## src/rtl/pic_fetch_unit.sv

```systemverilog
// Fetch stage for the 14-bit-instruction core: PC, IR and hardware return stack.
// Drives the program ROM address and applies PC-control commands from execute.
module pic_fetch_unit #(
    parameter int                 ADDR_W      = 11,
    parameter int                 INSTR_W     = 14,
    parameter int                 STACK_DEPTH = 8,
    parameter logic [INSTR_W-1:0] NOP_WORD    = '0
) (
    input  logic               clk,
    input  logic               reset,
    output logic [ADDR_W-1:0]  rom_addr_out,
    input  logic [INSTR_W-1:0] rom_data_in,
    input  logic [2:0]         pc_op,
    input  logic [ADDR_W-1:0]  target,
    input  logic               stall,
    output logic [INSTR_W-1:0] ir_out,
    output logic               ir_valid,
    output logic [ADDR_W-1:0]  pc_out,
    output logic               stack_overflow,
    output logic               stack_underflow
);

    typedef enum logic [2:0] {
        OP_NEXT = 3'd0,
        OP_JUMP = 3'd1,
        OP_CALL = 3'd2,
        OP_RET  = 3'd3,
        OP_SKIP = 3'd4
    } pc_op_e;

    localparam int SP_W = (STACK_DEPTH > 1) ? $clog2(STACK_DEPTH) : 1;
    localparam logic [SP_W-1:0] SP_ONE   = SP_W'(1);
    localparam logic [SP_W:0]   CNT_ONE  = (SP_W+1)'(1);
    localparam logic [SP_W:0]   CNT_FULL = (SP_W+1)'(STACK_DEPTH);
    localparam logic [ADDR_W-1:0] PC_ONE = ADDR_W'(1);

    logic [ADDR_W-1:0]  pc_q, pc_d;
    logic [INSTR_W-1:0] ir_q, ir_d;
    logic               vld_q, vld_d;
    logic [SP_W-1:0]    sp_q, sp_d;
    logic [SP_W:0]      cnt_q, cnt_d;
    logic               ovf_q, ovf_d;
    logic               unf_q, unf_d;
    logic               push;
    logic [SP_W-1:0]    sp_dec;
    logic [ADDR_W-1:0]  stack_mem [STACK_DEPTH];

    assign sp_dec = sp_q - SP_ONE;

    always_comb begin
        pc_d  = pc_q;
        ir_d  = ir_q;
        vld_d = vld_q;
        sp_d  = sp_q;
        cnt_d = cnt_q;
        ovf_d = ovf_q;
        unf_d = unf_q;
        push  = 1'b0;
        if (!stall) begin
            // Every command except NEXT leaves a bubble in IR.
            pc_d  = pc_q + PC_ONE;
            ir_d  = NOP_WORD;
            vld_d = 1'b0;
            case (pc_op)
                OP_JUMP: pc_d = target;
                OP_CALL: begin
                    push = 1'b1;
                    pc_d = target;
                    sp_d = sp_q + SP_ONE;
                    if (cnt_q == CNT_FULL) ovf_d = 1'b1;
                    else cnt_d = cnt_q + CNT_ONE;
                end
                OP_RET: begin
                    pc_d = stack_mem[sp_dec];
                    sp_d = sp_dec;
                    if (cnt_q == '0) unf_d = 1'b1;
                    else cnt_d = cnt_q - CNT_ONE;
                end
                OP_SKIP: ;
                default: begin
                    ir_d  = rom_data_in;
                    vld_d = 1'b1;
                end
            endcase
        end
    end

    always_ff @(posedge clk) begin
        if (reset) begin
            pc_q  <= '0;
            ir_q  <= NOP_WORD;
            vld_q <= 1'b0;
            sp_q  <= '0;
            cnt_q <= '0;
            ovf_q <= 1'b0;
            unf_q <= 1'b0;
        end else begin
            pc_q  <= pc_d;
            ir_q  <= ir_d;
            vld_q <= vld_d;
            sp_q  <= sp_d;
            cnt_q <= cnt_d;
            ovf_q <= ovf_d;
            unf_q <= unf_d;
        end
    end

    // Stack contents need no reset; only the pointer and count do.
    always_ff @(posedge clk) begin
        if (!reset && push) stack_mem[sp_q] <= pc_q;
    end

    assign rom_addr_out    = pc_q;
    assign pc_out          = pc_q;
    assign ir_out          = ir_q;
    assign ir_valid        = vld_q;
    assign stack_overflow  = ovf_q;
    assign stack_underflow = unf_q;

endmodule
```

## config.mk

```make
export PLATFORM = asap7
export DESIGN_NAME = pic_fetch_unit
export DESIGN_NICKNAME = d
export VERILOG_FILES = /design/src/rtl/pic_fetch_unit.sv
export SDC_FILE = /design/constraint.sdc
export NUM_CORES = 1
export LEC_CHECK = 0
export ABC_AREA = 1
export BUFFER_PORTS_ARGS = -buffer_cell BUFx2_ASAP7_75t_R
export CAP_MARGIN = 5
export CORE_UTILIZATION = 35
export CORNER = BC
export DETAILED_ROUTE_END_ITERATION = 10
export GPL_ROUTABILITY_DRIVEN = 0
export PLACE_DENSITY_LB_ADDON = 0.1
export SYNTH_ARGS = -nofsm -noshare
export SYNTH_HDL_FRONTEND = slang
export SYNTH_SLANG_ARGS = --single-unit
```

## constraint.sdc

```tcl
# times in ps, capacitances in fF
create_clock -name clk -period 240 [get_ports clk]
set_clock_uncertainty 20 [all_clocks]
set_input_delay 60 -clock clk [delete_from_list [all_inputs] [get_ports clk]]
set_output_delay 60 -clock clk [all_outputs]
set_load 3 [all_outputs]
```

==> results.md, run 1 <==
* Largest net degree at the start of global routing at 45
* Vias per cell at 6.56
* Detailed-routing wirelength on M2 at 1040 um
* Vias in the first global route at 6310
* Horizontal extent of the die at 19.0 um
* Tightest Hold Check Type: input pin to register
* Die boundary height at 19.0 um
* Final critical-path share of the clock period at 97.5%
* Total overflow reported by the global router at 0
* Number of synthesized register bits at 123
* Placeable core area at 283 um2
* Final slew viol count at 0
* Placed instance count at 963
* Depth of the CTS H-tree at 4
* Fin crit period at 234 ps
* Number of buffers inserted during clock tree synthesis at 17
* Wire per inst at 2.17 um
* Gate count after technology mapping at 769
* M3 usage at 14.6%
* Number of buffers on the longest clock path at 2
* Fraction of layout instances using a drive strength above 1 at 45.8%
* IO buf count at 69
* FMAX at 4270 MHz
* Overall track demand over capacity in global routing at 7.57%
* Total DRC errors in the routed layout at 0
* Areal power density over the cells at 20100 nW/um2
* Layer with the highest usage after global routing: M2
* Hold violation count in the final report at 0
* # Max-Cap Violations at 0
* Setup repair after global routing missed its margin: no
* Start-to-end type of the worst setup path: register to output pin
* M4 wirelength from detailed routing at 105 um
* Total Neg Setup Slack at 0 ps
* Multi-input gate area in the final layout at 54.9 um2
* Required time worst endpoint at 160 ps
* Number of cell rows at 62
* Final design utilization at 42.1%
* Headroom to the max-slew limit at 81.0%
* Summed instance area of the synthesized netlist at 101 um2
* Setup violators final at 0
* TritonCTS clock tree: done
* Status: finished, final reports clean
* Count of placed standard cells in the final layout, fillers left out at 1014
* Global routing usage on M2 at 18.7%
* First DRT Iteration DRCs at 69
* M3 routed wirelength at 1020 um
* First-pass GRT wire length at 3400 um
* Filler instances at 1378
* N_diodes at 0
* Crit path capture type: output pin
* I/O Pins at 70
* Cell at the root of the clock tree: BUFx4_ASAP7_75t_R
* Part of the Yosys area used for sequential elements at 35.6%
* Critical path arrival at 154 ps
* Worst IR drop on VDD at 5650 uV
* DP Wirelength at 1630 um
* Average footprint of a synthesized cell at 0.131 um2
* Initial Util at 35.6%
* Layout Area Growth over Synthesis at 18.3%
* Global-route track usage on M4 at 1.83%
* Warning count from the yosys run at 1
* Pleak at 0.0833 uW
* Worst Tran Pin Value at 60.7 ps
* CTS sink count at 123
* Startpoint types: register
* Total nets after synthesis at 801
* Source-to-sink clock delay at the later pin of the worst-skew pair at 63 ps
* Total via count in the routed design at 6656
* Antenna Violating Nets Remaining at 0
* Final design instance area without fill at 119 um2
* Overall power of the completed layout at 2400 uW
* Router iterations before antenna repair at 3
* DIE AREA at 360 um2
* Number of unique standard cell types used by synthesis at 34
* Detailed Route WL at 2200 um
* CP max FO at 7
* Total Nets Final at 909
* Instance area after placement at 110 um2
* Clock transition at the registers of the reported paths at 13 ps
* FF/Latch Area at 36.0 um2
repair_timing:
action,4_1_cts,5_1_grt
resized for setup,14,9
setup endpoints to repair,8,10
gates cloned,0,0
hold buffers,2,6
setup buffers,4,7
endpoints found under the hold margin,2,6
kinds of logic after synthesis:
group | share of synthesized area, %
AND/OR/NAND/NOR | 27.8
flip-flops | 35.6
XOR/XNOR | 0.955
adder cells (fa/ha/maj) | 0.203
buffers and inverters | 9.94
AO/OA/AOI/OAI | 25.5
per-layer routing:
layer,vias up,share of wire [%]
M1,2692,-
M2,3727,47
M3,202,47
M4,35,4.8
M5,0,1.6
M6,0,0
M7,-,0
power by group:
part	switching (uW)	internal, uW
Combinational	221	185
Sequential	40.4	858
Clock	369	727
Total	631	1770
cells in the mapped netlist:
library cell	n	share of area, %
DFFHQNx1_ASAP7_75t_R	123	36
OA21x2_ASAP7_75t_R	97	9.8
NAND2x1_ASAP7_75t_R	83	7.2
INVx1_ASAP7_75t_R	71	3.1
NOR2x2_ASAP7_75t_R	62	9.0
NOR2x1_ASAP7_75t_R	57	4.9
BUFx2_ASAP7_75t_R	41	3.0
OAI22x1_ASAP7_75t_R	32	4.6
OAI21x1_ASAP7_75t_R	31	3.6
AOI21x1_ASAP7_75t_R	27	3.1
AND2x2_ASAP7_75t_R	24	2.1
AO21x1_ASAP7_75t_R	21	1.8
BUFx3_ASAP7_75t_R	15	1.3
AO22x1_ASAP7_75t_R	14	1.8
INVx2_ASAP7_75t_R	13	0.75
NAND3x1_ASAP7_75t_R	10	1.6
AND3x1_ASAP7_75t_R	8	0.69
NAND2x2_ASAP7_75t_R	8	1.2
XOR2x2_ASAP7_75t_R	6	0.96
BUFx12f_ASAP7_75t_R	4	1.0
AOI211x1_ASAP7_75t_R	3	0.52
BUFx6f_ASAP7_75t_R	3	0.43
OR4x1_ASAP7_75t_R	3	0.30
INVx5_ASAP7_75t_R	2	0.20
OR3x1_ASAP7_75t_R	2	0.17
AND3x4_ASAP7_75t_R	1	0.20
AND5x1_ASAP7_75t_R	1	0.12
AOI22x1_ASAP7_75t_R	1	0.14
FAx1_ASAP7_75t_R	1	0.20
INVx3_ASAP7_75t_R	1	0.072
INVx4_ASAP7_75t_R	1	0.087
NOR3x1_ASAP7_75t_R	1	0.16
OR2x2_ASAP7_75t_R	1	0.087
OR5x1_ASAP7_75t_R	1	0.12
layout by cell type, fill, tap and decap left out, types with 2 or more instances in the layout:
cell                    n
INVx1_ASAP7_75t_R      69
NAND3x1_ASAP7_75t_R    10
OAI21x1_ASAP7_75t_R    31
INVx5_ASAP7_75t_R       2
NOR2x2_ASAP7_75t_R     62
XOR2x2_ASAP7_75t_R      6
BUFx6f_ASAP7_75t_R     17
AND2x2_ASAP7_75t_R     24
OAI22x1_ASAP7_75t_R    32
BUFx2_ASAP7_75t_R      74
NAND2x1_ASAP7_75t_R    83
AO21x1_ASAP7_75t_R     21
BUFx12_ASAP7_75t_R      3
INVx3_ASAP7_75t_R       5
NOR2x1_ASAP7_75t_R     57
OA21x2_ASAP7_75t_R     97
OR3x1_ASAP7_75t_R       2
BUFx3_ASAP7_75t_R      60
INVx4_ASAP7_75t_R       2
INVx2_ASAP7_75t_R      12
DFFHQNx1_ASAP7_75t_R  117
AND3x1_ASAP7_75t_R      8
AOI21x1_ASAP7_75t_R    27
BUFx10_ASAP7_75t_R     16
DFFHQNx2_ASAP7_75t_R    6
AOI211x1_ASAP7_75t_R    3
INVx6_ASAP7_75t_R       4
AO22x1_ASAP7_75t_R     14
BUFx24_ASAP7_75t_R      5
NAND2x2_ASAP7_75t_R     8
OR4x1_ASAP7_75t_R       3
final timing paths:
| check | slack, ps | start | to | cells after the start |
|---|---|---|---|---|
| setup / recovery | 6 | pc_out[1] | pc_out[1] | 3 |
| hold / removal | 3 | reset | cnt_q[2] | 3 |
| setup reg to reg | 23 | sp_q[0] | pc_out[5] | 7 |
| hold reg to reg | 13 | pc_out[6] | stack_mem[0][6] | 1 |
critical path, cell delays in order, from the launching register on:
cell and delay [ps]:
DFFHQNx2_ASAP7_75t_R 44, BUFx6f_ASAP7_75t_R 18, INVx6_ASAP7_75t_R 9, BUFx6f_ASAP7_75t_R 16
registers in the layout, summed over array words and instances (netlist names):
register,count
stack_mem,88
ir_out,14
pc_out,11
cnt_q,4
sp_q,3
ir_valid,1
stack_overflow,1
stack_underflow,1
final cells by class:
| class | instances | area share, % |
|---|---|---|
| multi-input cells | 495 | 46.0 |
| flip-flops and latches | 123 | 30.2 |
| repair buffers | 152 | 11.4 |
| clock buffers | 25 | 4.98 |
| inverters | 88 | 3.69 |
| well taps | 124 | 3.03 |
| clock inverters | 7 | 0.710 |
metrics by stage:
stage          setup slack, ps  hold slack, ps
3_5_place_dp             -8.44            15.1
6_report                  5.97            2.95
5_1_grt                  0.417           0.217
2_1_floorplan             1.24            14.1
4_1_cts                  0.200           0.988
3_3_place_gp             -8.33            15.3
Note: power is estimated with default switching activity, not from simulation.
==> inputs of run 2 (changes only) <==
==> constraint.sdc (replaced) <==
# times in ps, capacitances in fF
create_clock -name clk -period 240 [get_ports clk]
set_clock_uncertainty 20 [all_clocks]
set_input_delay 24 -clock clk [delete_from_list [all_inputs] [get_ports clk]]
set_output_delay 24 -clock clk [all_outputs]
set_load 3 [all_outputs]
==> run 2 against run 1 <==
Compared with the run above: cell area rose by 1.1%; via count increased by 2.5%; global-route usage is 0.084 points higher; non-clock buffer count rose by 58; highest routed layer unchanged; critical path depth up 8; largest cell class unchanged; setup slack gained 1.6 ps.
==> results.md, run 2 (synthesis results as in run 1) <==
* Fin crit period at 232 ps
* Fraction of power consumed by the clock network at 40.0%
* Setup repair after global routing missed its margin: no
* Placed instance count at 939
* NetSw at 614 uW
* CTS sink count at 123
* Global-route track usage on M4 at 2.02%
* Areal power density over the cells at 18200 nW/um2
* P_int at 1580 uW
* DP Wirelength at 1510 um
* Number of cell rows at 62
* Biggest register: stack_mem
* Highest-delay cell along the critical path: DFFHQNx1_ASAP7_75t_R
* Startpoint types: register
* Most frequent standard cell in the layout excluding fill and tap cells: BUFx2_ASAP7_75t_R
* Global routing usage on M2 at 18.5%
* Layer with the highest usage after global routing: M2
* Antenna Violating Nets Remaining at 0
* Total overflow reported by the global router at 0
* Clock transition at the registers of the reported paths at 12 ps
* Wire per inst at 2.03 um
* Number of buffers on the longest clock path at 2
* Depth of the CTS H-tree at 4
* Placeable core area at 283 um2
* N_diodes at 0
* Die boundary height at 19.0 um
* Proportion of power drawn by combinational gates at 19.1%
* Headroom to the max-slew limit at 75.4%
* Worst IR drop on VDD at 5460 uV
* TritonCTS clock tree: done
* DIE AREA at 360 um2
* Tightest Hold Check Type: input pin to register
* Final slew viol count at 0
* Required time worst endpoint at 273 ps
* Total Nets Final at 967
* Commonest cells after routing, fill and taps aside: BUFx2_ASAP7_75t_R, DFFHQNx1_ASAP7_75t_R, OA21x2_ASAP7_75t_R
* Layout Area Growth over Synthesis at 19.6%
* Horizontal extent of the die at 19.0 um
* Number of buffers inserted during clock tree synthesis at 17
* Cell at the root of the clock tree: BUFx4_ASAP7_75t_R
* Fraction of layout instances using a drive strength above 1 at 48.4%
* IO buf count at 69
* Worst Tran Pin Value at 78.7 ps
* Post-CTS setup buffer count at 0
* Total DRC errors in the routed layout at 0
* Critical path arrival at 266 ps
* I/O Pins at 70
* Part of the power in registers at 40.9%
* CP max FO at 11
* Status: finished, final reports clean
* Filler instances at 1412
* Final critical-path share of the clock period at 96.8%
* Flip-flop count of the largest register, all copies and words added at 88
* Vias in the first global route at 6744
* Hold violation count in the final report at 0
* Pleak at 0.0811 uW
* Total via count in the routed design at 6821
* Switching share of total power at 28.0%
* Start-to-end type of the worst setup path: register to register
* Ordered list of cells on the worst path: BUFx6f, INVx3, NOR2x1, NAND2x1, NAND2x1, OAI21x1, AOI21x1, OAI21x1, BUFx2, AOI21x1, BUFx2
* Vias per cell at 6.37
* M3 usage at 15.0%
* First-pass GRT wire length at 3520 um
* Source-to-sink clock delay at the later pin of the worst-skew pair at 62 ps
* First DRT Iteration DRCs at 63
* Total Neg Setup Slack at 0 ps
* Overall track demand over capacity in global routing at 7.65%
* FMAX at 4300 MHz
* Maximum cell stage delay along the critical path at 44 ps
* Detailed Route WL at 2180 um
* Crit path capture type: register
* Setup violators final at 0
* Largest net degree at the start of global routing at 45
* Router iterations before antenna repair at 4
* # Max-Cap Violations at 0
* Initial Util at 35.6%
* Count of placed standard cells in the final layout, fillers left out at 1071
run 2: cell count changes in the layout (fill, tap and decap cells not counted), sizes merged:
cell	change
BUF	+56
CKINVDC	-1
INV	+2
run 2: worst paths after layout:
kind | from | end | slack, ps | cells past startpoint
worst max-delay path | sp_q[1] | pc_out[9] | 8 | 11
worst max register to register | sp_q[1] | pc_out[9] | 8 | 11
worst min register to register | pc_out[6] | stack_mem[0][6] | 13 | 1
worst min-delay path | rom_data_in[3] | ir_out[3] | 3 | 6
run 2: cell type report:
| cell class | count | area (um2) | area share, % |
|---|---|---|---|
| Clock buffer | 23 | 4.42 | 3.67 |
| Tap cell | 124 | 3.62 | 3.00 |
| Inverter | 88 | 4.24 | 3.52 |
| Sequential cell | 123 | 35.9 | 29.8 |
| Clock inverter | 8 | 0.685 | 0.569 |
| Timing Repair Buffer | 210 | 16.8 | 14.0 |
| Multi-Input combinational cell | 495 | 54.9 | 45.5 |
run 2: per-layer routing:
layer,vias to the layer above,routed length (um)
M7,-,0
M6,0,0
M5,0,40
M4,34,108
M3,222,1020
M2,3759,1010
M1,2806,-
run 2: timing repair:
action	4_1_cts	5_1_grt
resized for setup	0	1
setup endpoints to repair	0	2
hold endpoints to repair	38	0
hold buffers	101	0
run 2: power by group through the flow:
stage / combinational (uW) / sequential (uW) / clock (uW)
after CTS: 423 / 898 / 886
after global routing: 442 / 900 / 914
after floorplan: 321 / 916 / 0
after global placement: 380 / 922 / 0
final: 420 / 898 / 877
after detailed placement: 382 / 922 / 0
run 2: metrics by stage:
stage	worst slack, ps	total power, uW	instance area, um2	util (%)	hold slack [ps]
floorplan	27.1	1240	101	-	11.6
global placement	18.3	1300	108	38.2	14.8
detailed placement	16.5	1300	108	38.2	15.0
CTS	1.03	2210	121	42.6	1.15
global route	1.06	2260	121	42.6	0.406
finish	7.59	2190	121	42.6	3.27
run 2: critical path, delay by kind of cell, from the launching register on:
kind / cells / cell delay (ps)
compound gates: 4 / 38
flops: 1 / 44
simple gates: 3 / 51
buf+inv: 4 / 67
